## src/rtl/serial_link_sched_pkg.sv

```systemverilog
// Shared definitions for the serial link scheduler: FSM state encoding and
// helpers for frame length and counter sizing.
package serial_link_sched_pkg;

    typedef enum logic [2:0] {
        ST_FLUSH,
        ST_IDLE,
        ST_LOAD,
        ST_SHIFT,
        ST_GAP
    } state_e;

    // One start bit followed by the payload bits.
    function automatic int frame_len(input int dw);
        return dw + 1;
    endfunction

    // The counter must hold 0..DW (FLUSH/SHIFT) and 0..GAP-1 (GAP).
    function automatic int cnt_width(input int dw, input int gap);
        int top;
        top = (frame_len(dw) > gap) ? frame_len(dw) : gap;
        return (top > 1) ? $clog2(top) : 1;
    endfunction

endpackage

```

## src/rtl/serial_link_sched_rr_arbiter.sv

```systemverilog
// Combinational round-robin arbiter: grants the first set request at or after
// the pointer, wrapping cyclically.
module rr_arbiter #(
    parameter  int NREQ = 4,
    localparam int IW   = $clog2(NREQ)
) (
    input  logic [NREQ-1:0] req_i,
    input  logic [IW-1:0]   ptr_i,
    output logic [NREQ-1:0] gnt_o,
    output logic [IW-1:0]   idx_o,
    output logic            any_o
);

    logic [IW-1:0] rot_idx [NREQ];

    // rot_idx[k] is the requester examined at priority rank k.
    for (genvar gi = 0; gi < NREQ; gi++) begin : g_rot
        assign rot_idx[gi] = IW'((int'(ptr_i) + gi) % NREQ);
    end

    always_comb begin
        gnt_o = '0;
        idx_o = '0;
        any_o = 1'b0;
        for (int k = 0; k < NREQ; k++) begin
            if (!any_o && req_i[rot_idx[k]]) begin
                any_o               = 1'b1;
                idx_o               = rot_idx[k];
                gnt_o[rot_idx[k]]   = 1'b1;
            end
        end
    end

endmodule

```

## src/rtl/serial_link_sched.sv

```systemverilog
// Round-robin scheduler sharing one serial transmitter between NREQ clients;
// sequences flush, load, shift and optional gap slots so frames arrive intact.
module serial_link_sched
    import serial_link_sched_pkg::*;
#(
    parameter  int NREQ = 4,
    parameter  int DW   = 8,
    parameter  int GAP  = 0,
    localparam int IW   = $clog2(NREQ),
    localparam int CW   = cnt_width(DW, GAP)
) (
    input  logic               clk,
    input  logic               rst,
    input  logic               en,
    input  logic [NREQ-1:0]    req,
    input  logic [NREQ*DW-1:0] req_data,
    output logic [NREQ-1:0]    gnt,
    output logic               sen,
    output logic [DW-1:0]      Din,
    output logic               busy,
    output logic [IW-1:0]      cur_id,
    output logic               done
);

    localparam logic [CW-1:0] LAST_BIT = CW'(frame_len(DW) - 1);
    localparam logic [CW-1:0] LAST_GAP = CW'((GAP > 0) ? GAP - 1 : 0);

    state_e          state_q, state_d;
    logic [CW-1:0]   cnt_q, cnt_d;
    logic [IW-1:0]   ptr_q, ptr_d;
    logic [NREQ-1:0] gnt_q, gnt_d;
    logic            sen_q, sen_d;
    logic [DW-1:0]   din_q, din_d;
    logic            busy_q, busy_d;
    logic [IW-1:0]   cur_id_q, cur_id_d;
    logic            done_q, done_d;

    logic [NREQ-1:0] arb_gnt;
    logic [IW-1:0]   arb_idx;
    logic            arb_any;
    logic            take;

    rr_arbiter #(.NREQ(NREQ)) u_arb (
        .req_i (req),
        .ptr_i (ptr_q),
        .gnt_o (arb_gnt),
        .idx_o (arb_idx),
        .any_o (arb_any)
    );

    always_comb begin
        state_d  = state_q;
        cnt_d    = cnt_q;
        ptr_d    = ptr_q;
        cur_id_d = cur_id_q;
        done_d   = 1'b0;
        take     = 1'b0;

        unique case (state_q)
            ST_FLUSH: begin
                if (cnt_q == LAST_BIT) begin
                    state_d = ST_IDLE;
                    cnt_d   = '0;
                end else begin
                    cnt_d = cnt_q + 1'b1;
                end
            end
            ST_IDLE: take = en && arb_any;
            ST_LOAD: begin
                state_d = ST_SHIFT;
                cnt_d   = '0;
            end
            ST_SHIFT: begin
                if (cnt_q == LAST_BIT) begin
                    // Receiver shows valid next cycle and ignores its input then.
                    done_d = 1'b1;
                    cnt_d  = '0;
                    if (GAP > 0) begin
                        state_d = ST_GAP;
                    end else begin
                        state_d = ST_IDLE;
                        take    = en && arb_any;
                    end
                end else begin
                    cnt_d = cnt_q + 1'b1;
                end
            end
            ST_GAP: begin
                if (cnt_q == LAST_GAP) begin
                    state_d = ST_IDLE;
                    cnt_d   = '0;
                    take    = en && arb_any;
                end else begin
                    cnt_d = cnt_q + 1'b1;
                end
            end
            default: state_d = ST_FLUSH;
        endcase

        if (take) begin
            state_d  = ST_LOAD;
            cur_id_d = arb_idx;
            ptr_d    = (arb_idx == IW'(NREQ - 1)) ? '0 : arb_idx + 1'b1;
        end

        // Outputs are registered, so they are derived from the next state.
        sen_d  = take;
        gnt_d  = take ? arb_gnt : '0;
        din_d  = take ? req_data[arb_idx*DW +: DW] : '0;
        busy_d = (state_d == ST_LOAD) || (state_d == ST_SHIFT);
    end

    always_ff @(posedge clk or posedge rst) begin
        if (rst) begin
            state_q  <= ST_FLUSH;
            cnt_q    <= '0;
            ptr_q    <= '0;
            gnt_q    <= '0;
            sen_q    <= 1'b0;
            din_q    <= '0;
            busy_q   <= 1'b0;
            cur_id_q <= '0;
            done_q   <= 1'b0;
        end else begin
            state_q  <= state_d;
            cnt_q    <= cnt_d;
            ptr_q    <= ptr_d;
            gnt_q    <= gnt_d;
            sen_q    <= sen_d;
            din_q    <= din_d;
            busy_q   <= busy_d;
            cur_id_q <= cur_id_d;
            done_q   <= done_d;
        end
    end

    assign gnt    = gnt_q;
    assign sen    = sen_q;
    assign Din    = din_q;
    assign busy   = busy_q;
    assign cur_id = cur_id_q;
    assign done   = done_q;

endmodule

```

## config.mk

```make
export PLATFORM = ihp-sg13g2
export DESIGN_NAME = serial_link_sched
export DESIGN_NICKNAME = d
export VERILOG_FILES = /design/src/rtl/serial_link_sched_pkg.sv /design/src/rtl/serial_link_sched_rr_arbiter.sv /design/src/rtl/serial_link_sched.sv
export SDC_FILE = /design/constraint.sdc
export NUM_CORES = 1
export LEC_CHECK = 0
export ABC_AREA = 1
export BUFFER_PORTS_ARGS = -buffer_cell sg13g2_buf_2
export CAP_MARGIN = 20
export CORE_MARGIN = 30
export CORE_UTILIZATION = 25
export DETAILED_ROUTE_END_ITERATION = 10
export GPL_TIMING_DRIVEN = 0
export PLACE_DENSITY = 0.44
export SETUP_SLACK_MARGIN = 0.4
export SYNTH_ARGS = -nofsm -noshare
export SYNTH_HDL_FRONTEND = slang
export SYNTH_SLANG_ARGS = --single-unit
```

## constraint.sdc

```tcl
create_clock -name clk -period 1.51 [get_ports clk]
set_input_delay 0.151 -clock clk [delete_from_list [all_inputs] [get_ports clk]]
set_output_delay 0.151 -clock clk [all_outputs]
set_load 0.02 [all_outputs]
```

## Word level (Yosys, flattened, before mapping)

Cells that the tools add are included.

- Input port bits: 39
- Output and inout bits: 17
- Register bits: 26
- Word-level logic and storage cells: 93

- $add $sub $neg: 5
- Shift-type cells: 1
- Muxes and demuxes: 43
- Bitwise logic cells: 3
- Reductions and logical operators: 16
- Equal/unequal tests: 8
- Order comparisons: 8

Operators by type and width:

| operator | number |
|---|---|
| $shiftx 32x6->8 | 1 |
| $mux 4 | 7 |
| $mux 1 | 16 |
| $eq 3x2->1 const B | 4 |
| $lt 2x3->1 const B | 4 |
| $or 4x4->4 | 3 |
| $pmux 3 s4 | 1 |
| $pmux 4 s3 | 1 |
| $mux 2 | 5 |
| $mux 3 | 3 |
| $bmux 1 s2 | 4 |
| $demux 1 s2 | 4 |
| $ge 2x1->1 const B | 4 |
| $logic_and 1x1->1 | 8 |
| $mux 8 | 1 |
| $add 2x1->2 const B | 2 |
| $add 2x2->2 const B | 2 |
| $add 4x1->4 const B | 1 |
| $eq 4x4->1 const B | 1 |
| $logic_not 4->1 | 1 |
| $eq 3x1->1 const B | 1 |
| $eq 3x3->1 const B | 1 |
| $logic_not 1->1 | 3 |
| $logic_not 3->1 | 1 |
| other kinds (5) | 5 |

## Logic depth before layout (Yosys ltp)

Gate-level depths: netlist of run 1.

- Depth in word-level cells: 18
- Gate-level depth with buffers: 13
- Gate-level depth less buffers: 12

## Modules after synthesis

Synthesis of run 1 repeated with hierarchy kept, for this count alone.

- Cells, all modules: 247
- Area, all modules: 3,249.6 um^2

By module, submodules not included:

| module | seq. area each (um^2) | cells an instance | area each (um^2) | instances |
|---|---|---|---|---|
| serial_link_sched | 1,224.7 | 157 | 2,367.8 | 1 |
| rr_arbiter | 0.0 | 90 | 881.8 | 1 |

## Worst setup path before layout of run 1

OpenSTA, ideal clock, no wires.

- Path type: register to register
- Start: register ptr_q[0]
- End: register din_q[3] (netlist: Din[3])
- Library setup time: 125 ps
- Buffers on the path: 2
- Clock period less this slack: 1,284 ps
- Data required time: 1,385 ps
- Arrival time: 1,160 ps
- Path slack: 226 ps
- Stages on the path, launching flop included: 13
- Cells stage by stage: dfrbpq_1 > buf_16 > nand2_2 > nand2_1 > nand2_2 > nor2_1 > nand2_2 > nand3_1 > nand2_2 > buf_8 > nand2_2 > nand3_1 > a21oi_1

- Cells in the longest elaborated chain, start to end: 16
- Elaborated cells between the ends (all ways): 31
- Classes of those cells: add/sub: 3; shift: 1; mux: 20; reduce/logical: 7

Ends and longest elaborated chain:

| item | RTL line | RTL |
|---|---|---|
| start, declared | serial_link_sched.sv:30 | `logic [IW-1:0] ptr_q, ptr_d;` |
| start signal, assigned | serial_link_sched.sv:127 | `ptr_q <= ptr_d;` |
| parallel branches: the longest is 15 deep, another holds $add 2x1->2 | -- |  |
| $mux 8 * | serial_link_sched.sv:109 | `din_d = take ? req_data[arb_idx*DW +: DW] : '0;` |
| net din_d[3] | serial_link_sched.sv:33 | `logic [DW-1:0] din_q, din_d;` |
| end signal, assigned | serial_link_sched.sv:130 | `din_q <= din_d;` |
| end, declared | serial_link_sched.sv:33 |  |

Mark *: on every way through the listed nets, which the timed path passes. The select of a mux whose other input is x is not followed.
A chain may end at the register's enable or synchronous reset.

## Final worst setup path of run 1

- Start: register ptr_q[0]
- End: register din_q[6] (netlist: Din[6])

The elaborated chain is that of the path after synthesis.

==> flow_results.xml, run 1 <==
<?xml version="1.0" encoding="UTF-8"?>
<metrics>
  <group name="floorplan">
    <metric name="die_area" unit="um^2">29200</metric>
    <metric name="coreArea" unit="um^2">12100</metric>
    <metric name="tapcell.inserted" unit="">0</metric>
    <metric name="die_width" unit="um">171</metric>
    <metric name="boundaryPins" unit="">56</metric>
    <metric name="die_height" unit="um">171</metric>
    <metric name="initial_utilization" unit="%">25.4</metric>
    <metric name="fp-row-count" unit="">29</metric>
  </group>
  <group name="worst_setup_path">
    <metric name="crit_fanout" unit="">8</metric>
    <metric name="crit_path_start_kind" unit="">flip-flop</metric>
    <metric name="cp.arrival" unit="ns">1.54</metric>
    <metric name="crit_required" unit="ns">1.59</metric>
    <metric name="setup.worst_path.class" unit="">reg -&gt; reg</metric>
    <metric name="worstSetupEndpointType" unit="">flip-flop</metric>
  </group>
  <group name="clock_tree">
    <metric name="clkSlewWorstSetupHoldPaths" unit="ns">0.05</metric>
    <metric name="cts_made_buffers" unit="">5</metric>
    <metric name="insertion_delay" unit="ns">0.20</metric>
    <metric name="cts_buffer_depth" unit="">2</metric>
    <metric name="cts_hold_repair.buffers" unit="">0</metric>
    <metric name="cts_tree" unit="">built</metric>
    <metric name="htree_levels" unit="">2</metric>
    <metric name="number_of_clock_sinks_seen_by_cts" unit="">25</metric>
    <metric name="clockRootBuffer" unit="">buf_4</metric>
  </group>
  <group name="grt">
    <metric name="first_global_vias" unit="">1900</metric>
    <metric name="grt_use_total" unit="%">3.88</metric>
    <metric name="gr-total-overflow" unit="">0</metric>
    <metric name="grt_first_pass_wirelength" unit="mm">12.4</metric>
    <metric name="grt_antenna_before_repair" unit="">0</metric>
    <metric name="grt_start_max_net_pins" unit="">9</metric>
  </group>
  <group name="hold_path">
    <metric name="hold_class" unit="">in -&gt; reg</metric>
  </group>
  <group name="sta">
    <metric name="worst-slew-pin-transition" unit="ns">0.248</metric>
    <metric name="timing.clock.skew" unit="ns">0.00429</metric>
    <metric name="max-slew-margin-rel" unit="%">90.1</metric>
    <metric name="grt_setup_unrepaired" unit="">true</metric>
    <metric name="min_period" unit="ns">1.46</metric>
    <metric name="final.period_utilization" unit="%">96.7</metric>
    <metric name="timing.final.ws_setup" unit="ns">0.0493</metric>
    <metric name="number_of_max_fanout_violations_in_the_final_report" unit="">0</metric>
    <metric name="finalSetupTns" unit="ns">0</metric>
    <metric name="setup_viol_count_final" unit="">0</metric>
    <metric name="hold_violations" unit="">0</metric>
    <metric name="achievable-frequency" unit="MHz">685</metric>
    <metric name="final_max_slew_viol_count" unit="">0</metric>
  </group>
  <group name="cells_and_area">
    <metric name="layout_commonest_cell" unit="">buf_2</metric>
    <metric name="drive_above_1_share" unit="%">40.5</metric>
    <metric name="design.final.nets" unit="">401</metric>
    <metric name="final_cell_mix" unit="">62 x buf_2, 43 x buf_1, 41 x inv_1</metric>
    <metric name="layout-area-overhead-vs-synth" unit="%">47.9</metric>
    <metric name="antenna_cells_inserted" unit="">0</metric>
    <metric name="fillers" unit="">815</metric>
  </group>
  <group name="drt">
    <metric name="routedLengthmetal2" unit="mm">4.31</metric>
    <metric name="viasPerCell" unit="">5.08</metric>
    <metric name="post_drt_antenna_nets" unit="">0</metric>
    <metric name="remaining_drc_errors" unit="">0</metric>
    <metric name="finalWirelength" unit="mm">8.24</metric>
    <metric name="detailroute.wirelength.metal4" unit="um">128</metric>
    <metric name="detailedRoute.firstPassIterationCount" unit="">4</metric>
    <metric name="routed_wirelength_normalized_by_instance_count" unit="um">22.7</metric>
    <metric name="wl_metal3" unit="mm">3.80</metric>
    <metric name="route.vias.total" unit="">1843</metric>
    <metric name="first_iter_violations" unit="">72</metric>
  </group>
  <group name="synthesis">
    <metric name="synth_top_area_share" unit="%">39.8</metric>
    <metric name="synth_instances" unit="">238</metric>
    <metric name="synth-seq-cells" unit="">25</metric>
    <metric name="synth_area_leader_cell" unit="">dfrbpq_1</metric>
    <metric name="synthTopCellsByArea" unit="">dfrbpq_1 40%, nand2_1 12%, inv_1 7.3%</metric>
    <metric name="yosysWarnings" unit="">1</metric>
    <metric name="synth.yosys.seq_area_share" unit="%">39.8</metric>
    <metric name="syn_avg_cell_area" unit="um^2">12.9</metric>
    <metric name="synthesis.area" unit="um^2">3080</metric>
    <metric name="synth_fp_nets" unit="">277</metric>
    <metric name="netlist-cell-type-count" unit="">26</metric>
  </group>
  <group name="placement">
    <metric name="detailedPlacementHpwl" unit="mm">6.30</metric>
    <metric name="routabilityCongestion" unit="">0.523</metric>
    <metric name="buffer_ports.inserted" unit="">55</metric>
    <metric name="worst_slack_after_detailed_placement" unit="ns">-0.369</metric>
  </group>
  <group name="pwr">
    <metric name="fin_total_pwr" unit="mW">4.38</metric>
    <metric name="power_per_cell_area" unit="nW/um^2">963</metric>
    <metric name="leakage" unit="nW">498</metric>
    <metric name="power.ir.vdd_worst" unit="V">0.00944</metric>
  </group>
  <group name="job">
    <metric name="max-cap-violations" unit="">0</metric>
  </group>
  <group name="run_status">
    <metric name="run_status" unit="">completed</metric>
  </group>
</metrics>
==> layout make-up <==
cell class / count / area [um^2] / area share, %
multi-input combinational: 165 / 1590 / 34.9
sequential: 25 / 1230 / 27.0
clock inverter: 3 / 16.3 / 0.359
timing repair buffer: 117 / 1260 / 27.7
clock buffer: 5 / 72.6 / 1.59
inverter: 43 / 258 / 5.66
buffer: 5 / 125 / 2.75
==> sequential cells by signal (all words and copies together), names as in the netlist <==
register  cells
cur_id        2
gnt           4
ptr_q         2
Din           8
state_q       3
done          1
cnt_q         4
sen           1
==> kinds of logic (layout without fill, tap and decap cells) <==
| kind of cell | after synthesis | after routing | synth area share, % |
|---|---|---|---|
| AND/OR/NAND/NOR | 135 | 135 | 38.7 |
| buffers and inverters | 48 | 173 | 11.9 |
| AO/OA/AOI/OAI | 29 | 29 | 9.08 |
| flip-flops | 25 | 25 | 39.8 |
| XOR/XNOR | 1 | 1 | 0.472 |
==> cells in the mapped netlist (all sizes together) <==
| library cell | number |
|---|---|
| nand2b | 9 |
| nor4 | 2 |
| nor2 | 36 |
| nand4 | 1 |
| a221oi | 2 |
| inv | 43 |
| a22oi | 1 |
| nand2 | 64 |
| o21ai | 17 |
| and3 | 1 |
| nor3 | 7 |
| a21oi | 8 |
| xnor2 | 1 |
| buf | 5 |
| nand3 | 8 |
| a21o | 1 |
| nand3b | 7 |
| dfrbpq | 25 |
==> layer usage <==
layer   share of wire (%)  vias to the layer above  GRT usage, %
Metal2                 52                      808          9.34
Metal5                  0                        -             0
Metal4                1.6                        0             0
Metal3                 46                       24          6.49
Metal1                  -                     1011             -
==> per-stage QoR <==
stage	instances	area [um^2]	hold WS, ns	util [%]
final	363	4550	0.193	37.6
after global routing	363	4550	0.177	37.6
after CTS	356	4330	0.180	35.8
after detailed placement	304	3670	0.284	30.3
after global placement	293	3590	0.280	29.6
after floorplan	238	3090	0.272	-
==> where the power goes <==
part / internal (mW) / switching (mW)
clock network: 0.129 / 0.150
registers: 1.20 / 0.106
logic: 1.48 / 1.32
==> final timing paths <==
check	start	depth (start not counted)	end	slack, ns
worst min register to register	cur_id[0]$_DFFE_PP0P_	2	cur_id[0]$_DFFE_PP0P_	0.29
max in group asynchronous	rst	4	Din[2]$_DFF_PP0_	0.95
worst max-delay path	ptr_q[0]$_DFFE_PP0P_	13	Din[6]$_DFF_PP0_	0.05
worst min-delay path	req_data[4]	5	Din[4]$_DFF_PP0_	0.19
worst max register to register	ptr_q[0]$_DFFE_PP0P_	13	Din[6]$_DFF_PP0_	0.05
min in group asynchronous	rst	4	Din[6]$_DFF_PP0_	0.42
==> timing repair <==
item	CTS	global route
pin swaps	21	29
setup endpoints to repair	19	19
setup buffers	44	7
hold endpoints to repair	0	0
cloned	0	0
resized for setup	39	26
==> critical path, stage by stage (launching register included) <==
cell and delay (ns):
dfrbpq_2 0.25, buf_16 0.10, buf_16 0.07, xnor2_1 0.12, nor2_2 0.06, nor2_2 0.09, nand2_2 0.07, nand3_1 0.07
nand2_2 0.12, buf_8 0.11, buf_16 0.07, o21ai_1 0.11, nand2_2 0.07, nand2_2 0.03
(Power assumes the default switching activity.)
==> run 2: changes to the inputs <==
--- a/config.mk
+++ b/config.mk
@@ -9,10 +9,10 @@
 export BUFFER_PORTS_ARGS = -buffer_cell sg13g2_buf_2
 export CAP_MARGIN = 20
 export CORE_MARGIN = 30
-export CORE_UTILIZATION = 25
+export CORE_UTILIZATION = 53
 export DETAILED_ROUTE_END_ITERATION = 10
 export GPL_TIMING_DRIVEN = 0
-export PLACE_DENSITY = 0.44
+export PLACE_DENSITY = 0.88
 export SETUP_SLACK_MARGIN = 0.4
 export SYNTH_ARGS = -nofsm -noshare
 export SYNTH_HDL_FRONTEND = slang
==> flow_results.xml, run 2 (synthesis results as in run 1) <==
<?xml version="1.0" encoding="UTF-8"?>
<metrics>
  <group name="cells_and_area">
    <metric name="final_cell_count_no_fill" unit="">346</metric>
    <metric name="largest_reg_flops" unit="">8</metric>
    <metric name="layout_commonest_cell" unit="">buf_2</metric>
    <metric name="layout.cell_area.non_filler" unit="um^2">4350</metric>
    <metric name="final_cell_mix" unit="">59 x buf_2, 41 x inv_1, 35 x nand2_1</metric>
    <metric name="antenna_cells_inserted" unit="">0</metric>
    <metric name="drive_above_1_share" unit="%">41.9</metric>
    <metric name="layout-area-overhead-vs-synth" unit="%">41.5</metric>
    <metric name="design.final.nets" unit="">384</metric>
    <metric name="final_core_utilization" unit="%">75.9</metric>
  </group>
  <group name="pwr">
    <metric name="leakage" unit="nW">125</metric>
    <metric name="power.ir.vdd_worst" unit="V">0.0121</metric>
    <metric name="power_per_cell_area" unit="nW/um^2">994</metric>
  </group>
  <group name="sta">
    <metric name="min_period" unit="ns">1.57</metric>
    <metric name="worst-slew-pin-transition" unit="ns">0.220</metric>
    <metric name="finalSetupTns" unit="ns">-0.187</metric>
    <metric name="final_max_slew_viol_count" unit="">0</metric>
    <metric name="final.period_utilization" unit="%">104</metric>
    <metric name="max-slew-margin-rel" unit="%">91.2</metric>
    <metric name="timing.final.ws_setup" unit="ns">-0.0597</metric>
    <metric name="worst_case_hold_slack" unit="ns">0.201</metric>
    <metric name="grt_setup_unrepaired" unit="">true</metric>
    <metric name="hold_violations" unit="">0</metric>
    <metric name="achievable-frequency" unit="MHz">637</metric>
    <metric name="setup_viol_count_final" unit="">7</metric>
    <metric name="timing.clock.skew" unit="ns">0.00380</metric>
    <metric name="number_of_max_fanout_violations_in_the_final_report" unit="">0</metric>
  </group>
  <group name="clock_tree">
    <metric name="cts_made_buffers" unit="">5</metric>
    <metric name="cts_hold_repair.buffers" unit="">0</metric>
    <metric name="cts_tree" unit="">built</metric>
    <metric name="clkSlewWorstSetupHoldPaths" unit="ns">0.05</metric>
    <metric name="clockRootBuffer" unit="">buf_4</metric>
    <metric name="number_of_clock_sinks_seen_by_cts" unit="">25</metric>
    <metric name="insertion_delay" unit="ns">0.19</metric>
    <metric name="htree_levels" unit="">2</metric>
    <metric name="cts_buffer_depth" unit="">2</metric>
  </group>
  <group name="worst_setup_path">
    <metric name="critical_path_cell_sequence" unit="">buf_16 -&gt; buf_8 -&gt; xnor2_1 -&gt; nor2_2 -&gt; nor2_2 -&gt; nand2_2 -&gt; nand3_1 -&gt; nand2_2 -&gt; buf_8 -&gt; buf_16 -&gt; o21ai_1 -&gt; nand2_1 -&gt; nand2_1</metric>
    <metric name="reg2reg_slack" unit="ns">-0.06</metric>
    <metric name="crit_required" unit="ns">1.59</metric>
    <metric name="r2r_start" unit="">ptr_q[0]$_DFFE_PP0P_</metric>
    <metric name="cp_top_family" unit="">simple AND/OR/NAND/NOR gates</metric>
    <metric name="max_stage_delay" unit="ns">0.24</metric>
    <metric name="setup.worst_path.class" unit="">reg -&gt; reg</metric>
    <metric name="crit_fanout" unit="">6</metric>
    <metric name="cp_num_buf_inv" unit="">4</metric>
    <metric name="cp.arrival" unit="ns">1.65</metric>
    <metric name="cpMaxStageDelayCell" unit="">dfrbpq_2</metric>
    <metric name="worstSetupEndpointType" unit="">flip-flop</metric>
    <metric name="crit_path_start_kind" unit="">flip-flop</metric>
    <metric name="cp-startpoint" unit="">ptr_q[0]$_DFFE_PP0P_</metric>
  </group>
  <group name="floorplan">
    <metric name="tapcell.inserted" unit="">0</metric>
    <metric name="fp-row-count" unit="">20</metric>
    <metric name="die_area" unit="um^2">18500</metric>
    <metric name="coreArea" unit="um^2">5730</metric>
    <metric name="die_height" unit="um">136</metric>
    <metric name="die_width" unit="um">136</metric>
    <metric name="initial_utilization" unit="%">53.7</metric>
    <metric name="boundaryPins" unit="">56</metric>
  </group>
  <group name="placement">
    <metric name="place_inst" unit="">304</metric>
    <metric name="buffer_ports.inserted" unit="">55</metric>
    <metric name="detailedPlacementHpwl" unit="mm">5.56</metric>
    <metric name="routabilityCongestion" unit="">0.509</metric>
    <metric name="detailed_place.area" unit="um^2">3670</metric>
  </group>
  <group name="hold_path">
    <metric name="worst_hold_startpoint" unit="">req_data[4]</metric>
    <metric name="hold_class" unit="">in -&gt; reg</metric>
  </group>
  <group name="grt">
    <metric name="grt_first_pass_wirelength" unit="mm">11.1</metric>
    <metric name="grt_start_max_net_pins" unit="">9</metric>
    <metric name="gr-total-overflow" unit="">0</metric>
    <metric name="grt_antenna_before_repair" unit="">0</metric>
    <metric name="grt_use_total" unit="%">5.40</metric>
    <metric name="first_global_vias" unit="">1761</metric>
  </group>
  <group name="run_status">
    <metric name="violations" unit="">setup timing</metric>
    <metric name="run_status" unit="">complete, but fails checks</metric>
  </group>
  <group name="drt">
    <metric name="post_drt_antenna_nets" unit="">0</metric>
    <metric name="first_iter_violations" unit="">169</metric>
    <metric name="highest_routing_layer_actually_used" unit="">Metal4</metric>
    <metric name="remaining_drc_errors" unit="">0</metric>
    <metric name="finalWirelength" unit="mm">8.34</metric>
    <metric name="detailroute.wirelength.metal4" unit="um">773</metric>
    <metric name="routedLengthmetal2" unit="mm">4.56</metric>
    <metric name="detailedRoute.firstPassIterationCount" unit="">4</metric>
    <metric name="route.vias.total" unit="">1951</metric>
    <metric name="viasPerCell" unit="">5.64</metric>
    <metric name="routed_wirelength_normalized_by_instance_count" unit="um">24.1</metric>
    <metric name="wl_metal3" unit="mm">3.01</metric>
  </group>
  <group name="job">
    <metric name="max-cap-violations" unit="">0</metric>
  </group>
</metrics>
## run 2: cell count changes in the layout (fill, tap and decap cells not counted), sizes merged
cell / previous run / this run
buf: 127 / 110
## run 2: stage by stage
stage                     total power [mW]  setup slack (ns)
after floorplan                       2.63             0.302
after global placement                2.97             0.138
after detailed placement              3.07            -0.274
after CTS                             3.91            0.0578
after global routing                  4.59            -0.182
final                                 4.33           -0.0597
## run 2: final cells by class
class / instances / area (um^2)
clock inverter: 3 / 16.3
timing repair buffer: 100 / 1050
clock buffer: 5 / 72.6
sequential: 25 / 1230
fill: 247 / 1380
buffer: 5 / 125
inverter: 43 / 250
multi-input combinational: 165 / 1610
## run 2: per-layer routing
metal | up-vias | global-route usage (%)
Metal5 | - | 0
Metal4 | 0 | 0
Metal3 | 119 | 7.61
Metal2 | 859 | 14.9
Metal1 | 973 | -
## run 2: final timing paths
kind | end | cells after the start
max | Din[6]$_DFF_PP0_ | 13
min | Din[4]$_DFF_PP0_ | 5
max reg2reg | Din[6]$_DFF_PP0_ | 13
min reg2reg | state_q[2]$_DFF_PP0_ | 1
max in group asynchronous | gnt[1]$_DFF_PP0_ | 4
min in group asynchronous | state_q[1]$_DFF_PP0_ | 4
## run 2: power breakdown
part	total (mW)	switching, mW	internal (mW)
combinational	2.76	1.37	1.38
clock	0.270	0.141	0.128
sequential	1.30	0.105	1.20
total	4.33	1.62	2.71
## run 2: what timing repair did
item,in CTS,in global routing
endpoints found under the setup margin,19,19
setup buffers,21,13
pin swaps,15,27
gates resized for setup,35,24
## run 2: tightest hold or removal path, cell delays in order
cell	delay [ns]
buf_2	0.06
nand2_2	0.03
o21ai_1	0.05
nand2_1	0.04
nand2_1	0.04
==> run 3: changes to the inputs <==
--- a/config.mk
+++ b/config.mk
@@ -8,9 +8,11 @@
 export ABC_AREA = 1
 export BUFFER_PORTS_ARGS = -buffer_cell sg13g2_buf_2
 export CAP_MARGIN = 20
+export CORE_ASPECT_RATIO = 1.4
 export CORE_MARGIN = 30
 export CORE_UTILIZATION = 53
 export DETAILED_ROUTE_END_ITERATION = 10
+export GPL_ROUTABILITY_DRIVEN = 0
 export GPL_TIMING_DRIVEN = 0
 export PLACE_DENSITY = 0.88
 export SETUP_SLACK_MARGIN = 0.4
==> flow_results.xml, run 3 (synthesis results as in run 1) <==
<?xml version="1.0" encoding="UTF-8"?>
<metrics>
  <group name="clock_tree">
    <metric name="number_of_clock_sinks_seen_by_cts" unit="">25</metric>
    <metric name="cts_made_buffers" unit="">5</metric>
    <metric name="cts_hold_repair.buffers" unit="">0</metric>
    <metric name="cts_buffer_depth" unit="">2</metric>
    <metric name="cts_tree" unit="">built</metric>
    <metric name="insertion_delay" unit="ns">0.19</metric>
    <metric name="htree_levels" unit="">2</metric>
    <metric name="clockRootBuffer" unit="">buf_4</metric>
    <metric name="clkSlewWorstSetupHoldPaths" unit="ns">0.05</metric>
  </group>
  <group name="grt">
    <metric name="busiest_layer_in_global_routing" unit="">Metal2</metric>
    <metric name="grt_use_total" unit="%">5.62</metric>
    <metric name="first_global_vias" unit="">1765</metric>
    <metric name="grt.metal4_usage" unit="%">0.101</metric>
    <metric name="gr-total-overflow" unit="">0</metric>
    <metric name="use_metal3" unit="%">7.56</metric>
    <metric name="grt_antenna_before_repair" unit="">0</metric>
    <metric name="grt_start_max_net_pins" unit="">9</metric>
    <metric name="grt_first_pass_wirelength" unit="mm">11.7</metric>
    <metric name="gr-usage-metal2" unit="%">16.0</metric>
  </group>
  <group name="drt">
    <metric name="first_iter_violations" unit="">127</metric>
    <metric name="remaining_drc_errors" unit="">0</metric>
    <metric name="viasPerCell" unit="">5.43</metric>
    <metric name="detailedRoute.firstPassIterationCount" unit="">4</metric>
    <metric name="route.vias.total" unit="">1900</metric>
    <metric name="post_drt_antenna_nets" unit="">0</metric>
    <metric name="finalWirelength" unit="mm">7.90</metric>
    <metric name="routed_wirelength_normalized_by_instance_count" unit="um">22.6</metric>
  </group>
  <group name="worst_setup_path">
    <metric name="crit_fanout" unit="">8</metric>
    <metric name="setup.worst_path.class" unit="">reg -&gt; reg</metric>
    <metric name="cpMaxStageDelayCell" unit="">dfrbpq_2</metric>
    <metric name="crit_required" unit="ns">1.59</metric>
    <metric name="cp.arrival" unit="ns">1.67</metric>
    <metric name="worstSetupEndpointType" unit="">flip-flop</metric>
    <metric name="critical_path_cell_sequence" unit="">buf_1 -&gt; inv_4 -&gt; buf_4 -&gt; nand2_1 -&gt; nand2_2 -&gt; nand2_1 -&gt; nand2_2 -&gt; nand2_2 -&gt; nand3_1 -&gt; nand2_2 -&gt; buf_1 -&gt; buf_1 -&gt; nand2_1 -&gt; o21ai_1 -&gt; nand2_1 -&gt; nand2_1</metric>
    <metric name="cp_num_buf_inv" unit="">5</metric>
    <metric name="crit_path_start_kind" unit="">flip-flop</metric>
    <metric name="timing.critical_path.mode_cell" unit="">nand2_1</metric>
    <metric name="cp_top_family" unit="">simple AND/OR/NAND/NOR gates</metric>
    <metric name="reg2reg_slack" unit="ns">-0.08</metric>
    <metric name="max_stage_delay" unit="ns">0.22</metric>
  </group>
  <group name="sta">
    <metric name="hold_violations" unit="">0</metric>
    <metric name="max-slew-margin-rel" unit="%">90.3</metric>
    <metric name="min_period" unit="ns">1.59</metric>
    <metric name="number_of_max_fanout_violations_in_the_final_report" unit="">0</metric>
    <metric name="timing.clock.skew" unit="ns">0.00154</metric>
    <metric name="final.period_utilization" unit="%">105</metric>
    <metric name="timing.final.ws_setup" unit="ns">-0.0789</metric>
    <metric name="setup_viol_count_final" unit="">10</metric>
    <metric name="grt_setup_unrepaired" unit="">true</metric>
    <metric name="final_max_slew_viol_count" unit="">0</metric>
    <metric name="finalSetupTns" unit="ns">-0.395</metric>
    <metric name="worst_case_hold_slack" unit="ns">0.207</metric>
    <metric name="worst-slew-pin-transition" unit="ns">0.243</metric>
    <metric name="achievable-frequency" unit="MHz">629</metric>
  </group>
  <group name="pwr">
    <metric name="leakage" unit="nW">116</metric>
    <metric name="power.ir.vdd_worst" unit="V">0.0145</metric>
    <metric name="power_per_cell_area" unit="nW/um^2">936</metric>
    <metric name="fin_total_pwr" unit="mW">3.98</metric>
  </group>
  <group name="cells_and_area">
    <metric name="largest_reg_flops" unit="">8</metric>
    <metric name="antenna_cells_inserted" unit="">0</metric>
    <metric name="final_core_utilization" unit="%">76.7</metric>
    <metric name="final_cell_count_no_fill" unit="">350</metric>
    <metric name="drive_above_1_share" unit="%">37.1</metric>
    <metric name="final_cell_mix" unit="">61 x buf_2, 43 x nand2_1, 42 x inv_1</metric>
    <metric name="layout-area-overhead-vs-synth" unit="%">38.3</metric>
    <metric name="layout_commonest_cell" unit="">buf_2</metric>
    <metric name="layout.cell_area.non_filler" unit="um^2">4260</metric>
    <metric name="design.final.nets" unit="">388</metric>
  </group>
  <group name="run_status">
    <metric name="violations" unit="">setup timing</metric>
    <metric name="run_status" unit="">complete, but fails checks</metric>
  </group>
  <group name="floorplan">
    <metric name="fp-row-count" unit="">23</metric>
    <metric name="boundaryPins" unit="">56</metric>
    <metric name="coreArea" unit="um^2">5550</metric>
    <metric name="initial_utilization" unit="%">55.4</metric>
    <metric name="die_width" unit="um">124</metric>
    <metric name="tapcell.inserted" unit="">0</metric>
    <metric name="die_height" unit="um">150</metric>
    <metric name="die_area" unit="um^2">18700</metric>
  </group>
  <group name="placement">
    <metric name="worst_slack_after_detailed_placement" unit="ns">-0.301</metric>
    <metric name="buffer_ports.inserted" unit="">55</metric>
    <metric name="place_inst" unit="">303</metric>
    <metric name="detailed_place.area" unit="um^2">3660</metric>
    <metric name="detailedPlacementHpwl" unit="mm">5.94</metric>
  </group>
  <group name="job">
    <metric name="max-cap-violations" unit="">0</metric>
  </group>
  <group name="hold_path">
    <metric name="hold_class" unit="">in -&gt; reg</metric>
  </group>
</metrics>
## run 3: report_power, final
group          total, mW  internal, mW  switching [mW]
Clock              0.265         0.128           0.137
Combinational       2.42          1.17            1.25
Sequential          1.30          1.20           0.101
Total               3.98          2.50            1.49
## run 3: path summary, 6_finish.rpt
kind | startpoint | to | cells past startpoint
setup / recovery | ptr_q[0]$_DFFE_PP0P_ | Din[1]$_DFF_PP0_ | 16
max in group asynchronous | rst | gnt[0]$_DFF_PP0_ | 4
min in group asynchronous | rst | Din[6]$_DFF_PP0_ | 3
hold reg to reg | state_q[1]$_DFF_PP0_ | state_q[2]$_DFF_PP0_ | 1
hold / removal | req_data[4] | Din[4]$_DFF_PP0_ | 5
setup reg to reg | ptr_q[0]$_DFFE_PP0P_ | Din[1]$_DFF_PP0_ | 16
## run 3: layout make-up
type	count	area [um^2]
Buffer	5	125
Clock buffer	5	72.6
Clock inverter	3	16.3
Fill cell	243	1290
Inverter	43	249
Multi-Input combinational cell	165	1570
Sequential cell	25	1230
Timing Repair Buffer	104	996
## run 3: worst register-to-register path, delay by kind of cell, from the launching register on
family | cells | stage delay (ns)
flip-flops | 1 | 0.22
buffers and inverters | 5 | 0.43
AND/OR/NAND/NOR | 10 | 0.75
AO/OA/AOI/OAI | 1 | 0.05
## run 3: repair_timing
action	CTS	global route
pin swaps	15	2
setup buffers	27	12
resized for setup	36	6
setup endpoints to repair	19	19
## run 3: routing by layer
layer / wire length, um / share of wire, %
Metal5: 6 / 0.076
Metal4: 435 / 5.5
Metal3: 2980 / 38
Metal2: 4480 / 57
